File: src/rtl/serial_pattern_tx.sv
// serial_pattern_tx
// Framed serial source for a Mealy "1001" detector. A frame is the sync
// preamble 1,0,0,1, then a WIDTH-bit word sent MSB-first, then GAP zeros.
// busy covers the whole frame, sync marks the final preamble bit, and done
// marks the last gap bit. All outputs are registered.
//
// Request semantics: start acts as a one-sided valid with an implicit ready
// that is high only in IDLE. A start seen at an edge while IDLE is accepted
// and data is captured on that same edge. A start at any other time, including
// the done cycle, is dropped and never queued.
module serial_pattern_tx #(
    parameter int WIDTH = 8,
    parameter int GAP   = 2
) (
    input  logic             clk,
    input  logic             rst,
    input  logic             start,
    input  logic [WIDTH-1:0] data,
    output logic             w,
    output logic             busy,
    output logic             done,
    output logic             sync
);

    // The counter must hold the longest phase length: preamble (4), payload
    // (WIDTH) or gap (GAP).
    localparam int CNT_MAX = (WIDTH > GAP) ? ((WIDTH > 4) ? WIDTH : 4)
                                           : ((GAP > 4) ? GAP : 4);
    localparam int CW      = $clog2(CNT_MAX + 1);

    // Each state names the frame phase whose bit is on w during the current
    // cycle. state is kept as a plain named signal so a checker can bind to it.
    typedef enum logic [1:0] {
        ST_IDLE = 2'd0,
        ST_PRE  = 2'd1,
        ST_DATA = 2'd2,
        ST_GAP  = 2'd3
    } state_t;

    state_t           state;
    state_t           state_n;
    logic [CW-1:0]    cnt;
    logic [CW-1:0]    cnt_n;
    logic [WIDTH-1:0] shreg;
    logic [WIDTH-1:0] shreg_n;
    logic             w_n;
    logic             busy_n;
    logic             done_n;
    logic             sync_n;

    // State, counter, payload and output registers. Reset is asynchronous,
    // so a frame in flight is abandoned at once without a done pulse.
    always_ff @(posedge clk or negedge rst) begin
        if (!rst) begin
            state <= ST_IDLE;
            cnt   <= '0;
            shreg <= '0;
            w     <= 1'b0;
            busy  <= 1'b0;
            done  <= 1'b0;
            sync  <= 1'b0;
        end else begin
            state <= state_n;
            cnt   <= cnt_n;
            shreg <= shreg_n;
            w     <= w_n;
            busy  <= busy_n;
            done  <= done_n;
            sync  <= sync_n;
        end
    end

    // Next-state logic. Output values are computed one edge ahead, because
    // they describe the cycle that the next state will occupy. cnt counts
    // down the bits that are still to come in the current phase.
    always_comb begin
        state_n = state;
        cnt_n   = cnt;
        shreg_n = shreg;
        w_n     = 1'b0;
        busy_n  = 1'b0;
        done_n  = 1'b0;
        sync_n  = 1'b0;

        case (state)
            ST_IDLE: begin
                if (start) begin
                    // Preamble bit 0 (a 1) goes out in the cycle after acceptance.
                    state_n = ST_PRE;
                    cnt_n   = CW'(3);
                    shreg_n = data;
                    w_n     = 1'b1;
                    busy_n  = 1'b1;
                end
            end

            ST_PRE: begin
                busy_n = 1'b1;
                if (cnt != '0) begin
                    // Preamble bits 1 and 2 are 0. Bit 3 is 1 and carries sync.
                    cnt_n  = cnt - CW'(1);
                    w_n    = (cnt == CW'(1));
                    sync_n = (cnt == CW'(1));
                end else begin
                    state_n = ST_DATA;
                    cnt_n   = CW'(WIDTH - 1);
                    w_n     = shreg[WIDTH-1];
                    shreg_n = shreg << 1;
                end
            end

            ST_DATA: begin
                busy_n = 1'b1;
                if (cnt != '0) begin
                    cnt_n   = cnt - CW'(1);
                    w_n     = shreg[WIDTH-1];
                    shreg_n = shreg << 1;
                end else begin
                    // A single-cycle gap makes its first cycle the done cycle.
                    state_n = ST_GAP;
                    cnt_n   = CW'(GAP - 1);
                    done_n  = (GAP == 1);
                end
            end

            ST_GAP: begin
                if (cnt != '0) begin
                    busy_n = 1'b1;
                    cnt_n  = cnt - CW'(1);
                    done_n = (cnt == CW'(1));
                end else begin
                    // Return to IDLE for at least one cycle. Any start seen
                    // now is dropped.
                    state_n = ST_IDLE;
                    cnt_n   = '0;
                end
            end

            default: begin
                state_n = ST_IDLE;
                cnt_n   = '0;
            end
        endcase
    end

endmodule
File: config.mk
export PLATFORM = ihp-sg13g2
export DESIGN_NAME = serial_pattern_tx
export DESIGN_NICKNAME = d
export VERILOG_FILES = /design/src/rtl/serial_pattern_tx.sv
export SDC_FILE = /design/constraint.sdc
export NUM_CORES = 1
export LEC_CHECK = 0
export BUFFER_PORTS_ARGS = -buffer_cell sg13g2_buf_1
export CAP_MARGIN = 20
export CELL_PAD_IN_SITES_DETAIL_PLACEMENT = 1
export CELL_PAD_IN_SITES_GLOBAL_PLACEMENT = 1
export CORE_AREA = 18 18 89 92
export CTS_BUF_LIST = sg13g2_buf_16
export DETAILED_ROUTE_END_ITERATION = 16
export DIE_AREA = 0 0 107 110
export PLACE_DENSITY_LB_ADDON = 0.1
export SLEW_MARGIN = 10
export SYNTH_ARGS = -nofsm -noshare
export SYNTH_HDL_FRONTEND = slang
export SYNTH_SLANG_ARGS = --single-unit
export TNS_END_PERCENT = 100
File: constraint.sdc
create_clock -name clk -period 1.1 [get_ports clk]
set_input_delay 0.11 -clock clk [delete_from_list [all_inputs] [get_ports clk]]
set_output_delay 0.11 -clock clk [all_outputs]
set_load 0.01 [all_outputs]
# == Word-level counts from Yosys, hierarchy flattened ==
# Index checks and enable logic that the tools add are counted.
# word_totals
reg_bits,18
in_bits,11
output_inout_bits,4
elab_cells,46
# op_classes
addsub,1
n_eq_ne,9
muxes,23
n_reduce_logical,6
# op_table
op,n
8-bit two-way mux,3
8-bit one-hot mux with 3 select lines,1
4-bit two-way mux,4
4-bit one-hot mux with 4 select lines,1
"2-bit inequality test, second input constant",5
2-bit two-way mux,4
2-bit one-hot mux with 4 select lines,1
4-bit AND reduction,2
1-bit two-way mux,7
1-bit one-hot mux with 3 select lines,2
"2-bit == test, second input constant",2
"4-bit by 1-bit == test with 1-bit output, second input constant",1
4-bit nonzero test,1
"4-bit by 1-bit subtractor with 4-bit output, second input constant",1
3-bit nonzero test,1
"2-bit by 1-bit == test with 1-bit output, second input constant",1
2-bit logical NOT,1
2-bit OR reduction,1

# == Longest topological paths before layout ==
# Gate-level depths: netlist (run 1).
# depth
depth_word,3
ltp_mapped,6
mapped_depth_nobuf,4

# == Worst setup path after synthesis (run 1) ==
# Ideal clock, no wire load.
# synth_timing
path_kind,register to register
from,register cnt[0]
to,register shreg[1]
setup_ns,0.117
arrival_ns,0.911
required_time_ns,0.983
slack_ns,0.072
path_stages_with_launch,7
n_path_buf,2
synth_period_minus_slack_ns,1.028
cell_sequence,dfrbpq_1 -> buf_4 -> nor4_2 -> and2_1 -> buf_4 -> a221oi_1 -> and2_1
# synth_via
elab_chain_len,3
word_cells_on_any_way,4
cone_classes,2 x eq/ne; 2 x reduce/logical
# synth_rtl
element,line,source
start: declaration,42,logic [CW-1:0] cnt;
start signal: assignment,64,cnt <= cnt_n;
4-bit nonzero test *,"99, 114",
2-bit inequality test (no source line),-,
4-bit AND reduction (no source line) *,-,
end signal: assignment,65,shreg <= shreg_n;
end: declaration,44,logic [WIDTH-1:0] shreg;
# Mark *: on every way between the ends. The rest lies on a longest branch, timed or not.
# A chain may end at the register's enable or synchronous reset.

# == Final worst setup path (run 1) ==
# layout_timing
from,register cnt[0]
to,register shreg[3]
# Same word-level chain as after synthesis.

==> summary.md, run 1 <==
| Metric | Value |
|---|---|
| Outcome | `complete, no violations` |
| Leak | `approximately 0.16 µW` |
| Top-count cell post-synth | `nor3_1` |
| H-Tree Depth | `2` |
| Power Dens Cells | `1410 nW/µm²` |
| ANT cells | `0` |
| ANT nets after route | `0` |
| Die W | `107 µm` |
| GRT Total Usage | `0.0531` |
| DR vias/cell | `between 6 and 7` |
| Slew HR | `0.889` |
| Global Route Metal2 Usage | `0.138` |
| Final Cycle Share | `0.919` |
| First-pass GRT wire length | `6.88 mm` |
| Final hold vios | `0` |
| Setup crit start | `cnt[0]$_DFFE_PN0P_` |
| Share of the synthesized area in the top cell type | `0.457` |
| Syn_area_per_cell | `roughly 15 µm²` |
| Worst R2R Start | `cnt[0]$_DFFE_PN0P_` |
| Post-Synthesis Cell Area | `1930 µm²` |
| Critical path startpoint category | `flop` |
| Total CTS buffers | `5` |
| Highest Clock Rate | `990 MHz` |
| Pwr Total | `3350 µW` |
| CTS tree | `built` |
| Flops & latches, synth | `18` |
| Initial antenna violation count | `0` |
| CTS sink count | `18` |
| WL/cell | `25.3 µm` |
| Design area | `2380 µm²` |
| Worst reg2reg setup slack | `0.09 ns` |
| Clk pin slew, worst setup/hold paths | `0.02 ns` |
| Synth cell types | `22` |
| Area grow syn2layout | `23.3%` |
| Cell Area, Placed | `roughly 2100 µm²` |
| I/O pin count | `15` |
| Final #Nets | `176` |
| Metal4 Use GR | `0.00159` |
| Largest net degree at the start of global routing | `9` |
| Core area | `5070 µm²` |
| Final setup vio count | `0` |
| Peak supply drop | `5830 µV` |
| Gpl congestion | `0.453` |
| Chip height | `~110 µm` |
| Global Route Metal3 Usage | `0.0785` |
| Worst path cell trace | `nor4_2 > buf_1 > nor3_1 > a221oi_1 > and2_1` |
| Hold Path Class | `in -> async` |
| Dominant cells by area after synthesis | `dfrbpq_1 (46%), nor3_1 (8.9%), and2_1 (7.5%)` |
| Max incr delay on CP | `0.21 ns` |
| Busiest grt layer | `Metal2` |
| Setup TNS | `0 ns` |
| Post-synth top cells | `nor3_1 (19), dfrbpq_1 (18), and2_1 (16)` |
| Sequential fraction of the synthesis area | `0.457` |
| Total routed wirelength | `4.17 mm` |
| Tap cells | `0` |
| Fillers | `about 370` |
| Final Skew | `0.00134 ns` |
| DR DRC count | `0` |
| Primary FF master, synth | `dfrbpq_1` |
| Gate Count Post-Synth | `130` |
| Cell taking the most area after synthesis | `dfrbpq_1` |
| RSZ-0062 raised after global routing | `false` |
| Routed vias | `between 1000 and 1500` |
| WP data arrival | `between 1 and 1.5 ns` |
| Clock Latency Late Sink | `0.13 ns` |
| Site Rows | `19` |
| Max-fanout violation count | `0` |
| GRT Residual Overflow | `0` |
| Clock tree buffer depth | `2` |
| Share of cells above drive strength 1 | `0.0788` |
| Vias in the first global route | `1084` |
| Critical Path Sink Type | `flop` |
| PortBufs | `14` |
| Total Die Area | `11800 µm²` |
| Pre-Repair DR Iteration Count | `4` |
| CP required | `~1.1 ns` |
| DP HPWL | `3.22 mm` |
| Max-slew violation count | `0` |
| Post-route minimum period | `1.01 ns` |
| Bufs and invs on worst path | `1` |
| Clock root buffer | `buf_16` |
| Worst Tran Pin Value | `0.279 ns` |
| Cell family with most CP delay | `simple AND/OR/NAND/NOR gates` |
| CP Class | `reg -> reg` |
| 1st-iter DRT viols | `83` |
| Synth Warn # | `1` |
| Crit-path slowest cell | `dfrbpq_2` |
| Max-Cap Viols | `0` |
| Worst Path Max Fanout | `6` |
| Initial Utilization | `0.381` |
| Syn Nets | `approximately 140` |
-- layer usage --
layer,routed length [µm],vias to the layer above,share of wire
Metal1,-,543,-
Metal2,2380,452,0.57
Metal3,1680,20,0.40
Metal4,108,0,0.026
Metal5,0,-,0
-- cells in the final DEF (no fill, tap or decap), drive strengths merged --
cell type,n
a21o,1
nor3,19
buf,42
nor2b,1
nor4,2
or4,1
a22oi,1
inv,11
nor2,11
o21ai,15
dfrbpq,18
or2,1
nand2,3
and2,16
xor2,2
a221oi,9
nand2b,1
a21oi,11
-- sequential cells by signal, summed over array words and instances (netlist names) --
signal,flops
sync,1
shreg,8
busy,1
w,1
state,2
cnt,4
done,1
-- cell type report --
cell class / count / area (µm²) / share of cell area
multi-input combinational: 94 / 916 / 0.385
sequential: 18 / 884 / 0.371
timing repair buffer: 37 / 292 / 0.123
clock buffer: 5 / 227 / 0.0953
inverter: 9 / 49.0 / 0.0206
clock inverter: 2 / 10.9 / 0.00458
-- metrics by stage --
stage,hold WS [ns],utilization,worst slack (ns),std cells
after floorplan,0.207,-,0.0720,130
after global placement,0.320,0.420,0.0982,157
after detailed placement,0.326,0.420,0.0591,157
after CTS,0.227,0.467,0.0490,164
after global routing,0.236,0.469,0.0100,165
final,0.231,0.469,0.0896,165
-- worst reg2reg max path, stage by stage (launching register included) --
cell      delay [ns]
dfrbpq_2        0.21
nor4_2          0.21
buf_1           0.19
nor3_1          0.08
a221oi_1        0.10
and2_1          0.11
-- what timing repair did --
action	CTS	global route
setup buffers	0	1
gates resized for setup	0	3
endpoints found under the setup margin	0	6
hold buffers	0	0
-- worst paths after layout --
check / end / depth (start not counted)
max in group asynchronous: shreg[0]$_DFFE_PN0P_ / 2
setup reg to reg: shreg[3]$_DFFE_PN0P_ / 5
hold / removal: shreg[2]$_DFFE_PN0P_ / 1
setup / recovery: shreg[3]$_DFFE_PN0P_ / 5
hold reg to reg: shreg[0]$_DFFE_PN0P_ / 2
min in group clk: shreg[0]$_DFFE_PN0P_ / 4
-- where the power goes --
group	internal (µW)	switching [µW]
registers	1270	187
logic	453	547
clock network	666	229
-- logic make-up after synthesis --
logic type	synth area share
XOR/XNOR	0.0151
flip-flops	0.457
AND/OR/NAND/NOR	0.258
buffers and inverters	0.0677
AO/OA/AOI/OAI	0.202
No activity file was read; power rests on OpenSTA's default activity.
==> inputs of run 2 (changes only) <==
==> constraint.sdc (replaced) <==
create_clock -name clk -period 1.1 [get_ports clk]
set_input_delay 0.055 -clock clk [delete_from_list [all_inputs] [get_ports clk]]
set_output_delay 0.055 -clock clk [all_outputs]
set_load 0.01 [all_outputs]
==> summary.md, run 2 (synthesis gave the netlist of run 1 again) <==
| Metric | Value |
|---|---|
| Critical path startpoint category | `flop` |
| Multi-input gate area | `916 µm²` |
| WP data arrival | `approximately 1.0 ns` |
| Reg with most FFs | `shreg` |
| Clk pin slew, worst setup/hold paths | `approximately 0.020 ns` |
| Vias in the first global route | `around 1100` |
| Commonest non-fill, non-tap cell in the layout | `buf_1` |
| Setup TNS | `0 ns` |
| Busiest grt layer | `Metal2` |
| Routed vias | `1038` |
| Worst Path Max Fanout | `8` |
| RSZ-0062 raised after global routing | `false` |
| Max FFs per register | `8` |
| Area grow syn2layout | `24.0%` |
| Hold Path Class | `in -> reg` |
| Largest net degree at the start of global routing | `9` |
| DP HPWL | `around 3.3 mm` |
| CTS sink count | `18` |
| CTS tree | `built` |
| Pre-Repair DR Iteration Count | `4` |
| Worst path cell trace | `nor4_2 > buf_2 > buf_8 > nor3_1 > a221oi_1 > and2_1` |
| Setup crit start | `cnt[2]$_DFFE_PN0P_` |
| Largest registers | `shreg (8), cnt (4), state (2)` |
| Metal4 Use GR | `0` |
| Post-CTS Hold Fix Bufs | `0` |
| Storage cell area | `roughly 880 µm²` |
| Final #Nets | `approximately 180` |
| ANT nets after route | `0` |
| CP required | `approximately 1.1 ns` |
| Final Skew | `0.000915 ns` |
| Highest Clock Rate | `977 MHz` |
| I/O pin count | `15` |
| Clock Latency Late Sink | `0.13 ns` |
| WL/cell | `26.4 µm` |
| Pwr Total | `3370 µW` |
| PortBufs | `14` |
| Post-route minimum period | `1.02 ns` |
| Initial antenna violation count | `0` |
| Slew HR | `0.893` |
| Crit-path slowest cell | `dfrbpq_1` |
| Commonest non-fill, non-tap cells in the layout | `buf_1 (35), nor3_1 (19), dfrbpq_1 (17), and2_1 (16), o21ai_1 (15)` |
| 1st-iter DRT viols | `117` |
| Clock root buffer | `buf_16` |
| Worst Tran Pin Value | `about 0.27 ns` |
| GRT Residual Overflow | `0` |
| Power Dens Cells | `1410 nW/µm²` |
| Final setup vio count | `0` |
| Core area | `5070 µm²` |
| Total Die Area | `between 10000 and 15000 µm²` |
| Leak | `0.166 µW` |
| Tap cells | `0` |
| ANT cells | `0` |
| DR vias/cell | `6.22` |
| Global Route Metal3 Usage | `0.0817` |
| Max-fanout violation count | `0` |
| H-Tree Depth | `2` |
| Max incr delay on CP | `between 0.2 and 0.25 ns` |
| Final Cycle Share | `0.930` |
| Fillers | `364` |
| Total CTS buffers | `5` |
| Peak supply drop | `8900 µV` |
| CP Class | `reg -> reg` |
| Site Rows | `19` |
| Outcome | `complete, no violations` |
| Global Route Metal2 Usage | `0.151` |
| Max-Cap Viols | `0` |
| DR DRC count | `0` |
| Gpl congestion | `0.453` |
| Critical Path Sink Type | `flop` |
| Initial Utilization | `0.381` |
| Die W | `107 µm` |
| Worst R2R Start | `cnt[2]$_DFFE_PN0P_` |
| Final hold vios | `0` |
| GRT Total Usage | `0.0565` |
| First-pass GRT wire length | `about 7 mm` |
| Clock tree buffer depth | `2` |
| Hold wc startpoint | `data[0]` |
| Total routed wirelength | `between 4 and 5 mm` |
| Max-slew violation count | `0` |
| Chip height | `110 µm` |
| Share of cells above drive strength 1 | `0.0719` |
-- run 2: cell types whose count changed in the layout (fill, tap and decap cells not counted) --
cell / change
buf_2: -1
buf_1: +3
-- run 2: power breakdown --
group | switching, µW | internal [µW] | total [µW]
registers | 187 | 1260 | 1450
clock network | 232 | 666 | 898
logic | 565 | 458 | 1020
-- run 2: metrics by stage --
step	worst slack [ns]	hold WS [ns]	utilization	cells	area (µm²)
after floorplan	0.0720	0.152	-	130	1930
after global placement	0.0982	0.289	0.420	157	2130
after detailed placement	0.0533	0.290	0.420	157	2130
after CTS	0.0252	0.172	0.467	164	2360
after global routing	0.00686	0.186	0.472	167	2390
final	0.0765	0.174	0.472	167	2390
-- run 2: what timing repair did --
item,CTS,global route
resized for setup,0,3
setup buffers,0,3
endpoints found under the setup margin,0,7
-- run 2: worst max-delay path, delay by kind of cell (launching register included) --
kind	cells	cell delay [ns]
DFF	1	0.21
buffers and inverters	2	0.22
AOI/OAI and AO/OA	1	0.11
and+or+nand+nor	3	0.35
-- run 2: per-layer routing --
layer,up-vias,routed length (µm)
Metal4,0,47
Metal5,-,0
Metal1,551,-
Metal2,475,2560
Metal3,12,1810
-- run 2: path summary, 6_finish.rpt --
path	depth (start not counted)	slack, ns	endpoint
max	6	0.08	shreg[1]$_DFFE_PN0P_
min	4	0.17	shreg[0]$_DFFE_PN0P_
max reg2reg	6	0.08	shreg[1]$_DFFE_PN0P_
min reg2reg	2	0.32	cnt[3]$_DFFE_PN0P_
max in group asynchronous	2	0.59	shreg[0]$_DFFE_PN0P_
min in group asynchronous	1	0.18	shreg[2]$_DFFE_PN0P_
-- run 2: layout make-up --
cell class / count / area share
flip-flops and latches: 18 / 0.369
inverters: 9 / 0.0205
clock buffers: 5 / 0.0948
multi-input cells: 94 / 0.383
clock inverters: 2 / 0.00455
repair buffers: 39 / 0.127
==> inputs of run 3 (changes only) <==
--- a/config.mk
+++ b/config.mk
@@ -11,6 +11,6 @@
 export CELL_PAD_IN_SITES_GLOBAL_PLACEMENT = 1
-export CORE_AREA = 18 18 89 92
+export CORE_AREA = 17 17 88 91
 export CTS_BUF_LIST = sg13g2_buf_16
 export DETAILED_ROUTE_END_ITERATION = 16
-export DIE_AREA = 0 0 107 110
+export DIE_AREA = 0 0 105 108
 export PLACE_DENSITY_LB_ADDON = 0.1
@@ -20,2 +20 @@
 export SYNTH_SLANG_ARGS = --single-unit
-export TNS_END_PERCENT = 100
==> constraint.sdc (replaced) <==
create_clock -name clk -period 1.1 [get_ports clk]
set_input_delay 0.275 -clock clk [delete_from_list [all_inputs] [get_ports clk]]
set_output_delay 0.275 -clock clk [all_outputs]
set_load 0.01 [all_outputs]
==> summary.md, run 3 (synthesis gave the netlist of run 1 again) <==
| Metric | Value |
|---|---|
| Max-slew violation count | `0` |
| Largest net degree at the start of global routing | `9` |
| Setup crit start | `cnt[1]$_DFFE_PN0P_` |
| CTS sink count | `18` |
| CP Class | `reg -> reg` |
| Worst R2R End | `shreg[3]$_DFFE_PN0P_` |
| Gpl congestion | `0.454` |
| Comb power frac | `0.306` |
| Final hold vios | `0` |
| Core area | `5070 µm²` |
| Worst Path Max Fanout | `7` |
| Outcome | `complete, no violations` |
| Site Rows | `19` |
| Worst R2R Start | `cnt[1]$_DFFE_PN0P_` |
| Clock root buffer | `buf_16` |
| Clock power frac | `0.265` |
| Hold_ws | `0.321 ns` |
| Cell Area, Placed | `2140 µm²` |
| Fin util | `0.472` |
| Total CTS buffers | `5` |
| First-pass GRT wire length | `7.16 mm` |
| Total Die Area | `11300 µm²` |
| Final setup vio count | `0` |
| Int Pwr | `2390 µW` |
| WP data arrival | `1.07 ns` |
| DR DRC count | `0` |
| Area grow syn2layout | `24.1%` |
| Vias in the first global route | `1118` |
| Register-to-Register Path Depth | `6` |
| Reg with most FFs | `shreg` |
| ANT cells | `0` |
| H-Tree Depth | `2` |
| Metal3 Wirelength | `about 1.8 mm` |
| Slew HR | `0.902` |
| Total routed wirelength | `4.47 mm` |
| Final Skew | `0.00101 ns` |
| Metal2 wire length | `~2.6 mm` |
| Switching pwr | `999 µW` |
| CTS tree | `built` |
| DR vias/cell | `approximately 6.5` |
| Commonest non-fill, non-tap cell in the layout | `buf_1` |
| Initial antenna violation count | `0` |
| Metal4 routed wirelength | `roughly 90 µm` |
| Commonest non-fill, non-tap cells in the layout | `buf_1 (28), nor3_1 (19), and2_1 (16), dfrbpq_1 (16), o21ai_1 (15)` |
| Worst Tran Pin Value | `roughly 0.24 ns` |
| I/O pin count | `15` |
| Tap cells | `0` |
| Hold Path Class | `reg -> reg` |
| Power Dens Cells | `~1400 nW/µm²` |
| Largest registers | `shreg (8), cnt (4), state (2)` |
| Clk pin slew, worst setup/hold paths | `0.02 ns` |
| Critical Path Sink Type | `flop` |
| Peak supply drop | `6690 µV` |
| Design area | `roughly 2400 µm²` |
| Leak | `0.162 µW` |
| Share of cells above drive strength 1 | `0.104` |
| Pre-Repair DR Iteration Count | `4` |
| Final Cycle Share | `0.960` |
| Routed vias | `1071` |
| Initial Utilization | `0.381` |
| DP HPWL | `3.23 mm` |
| Fraction of power spent switching nets | `0.294` |
| WL/cell | `27.3 µm` |
| Post-route minimum period | `1.06 ns` |
| Chip height | `approximately 110 µm` |
| CP required | `1.12 ns` |
| Critical path endpoint | `shreg[3]$_DFFE_PN0P_` |
| Max-Cap Viols | `0` |
| Highest Clock Rate | `947 MHz` |
| Worst reg2reg setup slack | `about 0.044 ns` |
| Sequential share of power | `0.429` |
| PortBufs | `14` |
| 1st-iter DRT viols | `84` |
| GRT Total Usage | `0.0577` |
| Placed insts | `156` |
| Max-fanout violation count | `0` |
| Critical path startpoint category | `flop` |
| Clock Latency Late Sink | `0.13 ns` |
| Non-Filler Instances | `164` |
| Final #Nets | `175` |
| Max FFs per register | `8` |
| Die W | `105 µm` |
| ANT nets after route | `0` |
| Place WS | `around 0.065 ns` |
| Clock tree buffer depth | `2` |
| GRT Residual Overflow | `0` |
| Worst Setup Slack, final | `0.0440 ns` |
[run 3: changes by cell type in the layout (fill, tap and decap cells not counted)]
cell,before,now
buf_1,35,28
buf_2,3,6
buf_8,1,2
dfrbpq_1,17,16
dfrbpq_2,1,2
[run 3: power groups by stage]
stage	logic, µW	clock network, µW	registers (µW)
2_1_floorplan	717	0	1380
3_3_place_gp	989	0	1440
3_5_place_dp	1020	0	1450
4_1_cts	1030	913	1440
5_1_grt	1160	948	1490
6_report	1040	900	1450
[run 3: worst min-delay path by stage]
stage / start / end / slack, ns / depth (start not counted)
global route: cnt[3]$_DFFE_PN0P_ / cnt[3]$_DFFE_PN0P_ / 0.33 / 2
global placement: cnt[3]$_DFFE_PN0P_ / cnt[3]$_DFFE_PN0P_ / 0.32 / 2
detailed placement: cnt[3]$_DFFE_PN0P_ / cnt[3]$_DFFE_PN0P_ / 0.33 / 2
finish: cnt[3]$_DFFE_PN0P_ / cnt[3]$_DFFE_PN0P_ / 0.32 / 2
floorplan: shreg[0]$_DFFE_PN0P_ / shreg[0]$_DFFE_PN0P_ / 0.29 / 2
CTS: cnt[3]$_DFFE_PN0P_ / cnt[3]$_DFFE_PN0P_ / 0.33 / 2
[run 3: timing repair]
action | 4_1_cts | 5_1_grt
gates resized for setup | 0 | 2
endpoints found under the setup margin | 0 | 2
hold endpoints to repair | 0 | 0
setup buffers | 0 | 1
hold buffers | 0 | 0
[run 3: worst max-delay path, cell delays in order (launching register included)]
cell and delay, ns:
dfrbpq_1 0.20, nor4_2 0.21, buf_2 0.18, buf_8 0.10, nor3_1 0.04, a221oi_1 0.10, and2_1 0.11
[run 3: final cells by class]
cell class                 instances  area [µm²]
fill                             377        2670
multi-input combinational         94         916
sequential                        18         885
timing repair buffer              36         305
clock buffer                       5         227
inverter                           9        49.0
clock inverter                     2        10.9
[run 3: routing by layer]
metal,global-route usage,vias up,part of all wire
Metal5,0,-,0
Metal4,0,0,0.020
Metal3,0.0856,22,0.40
Metal2,0.152,502,0.58
Metal1,-,547,-
[run 3: metrics by stage]
step                setup TNS, ns  total power, µW
finish                          0             3390
detailed placement              0             2470
global route               -0.136             3590
floorplan                       0             2100
CTS                             0             3390
global placement                0             2430
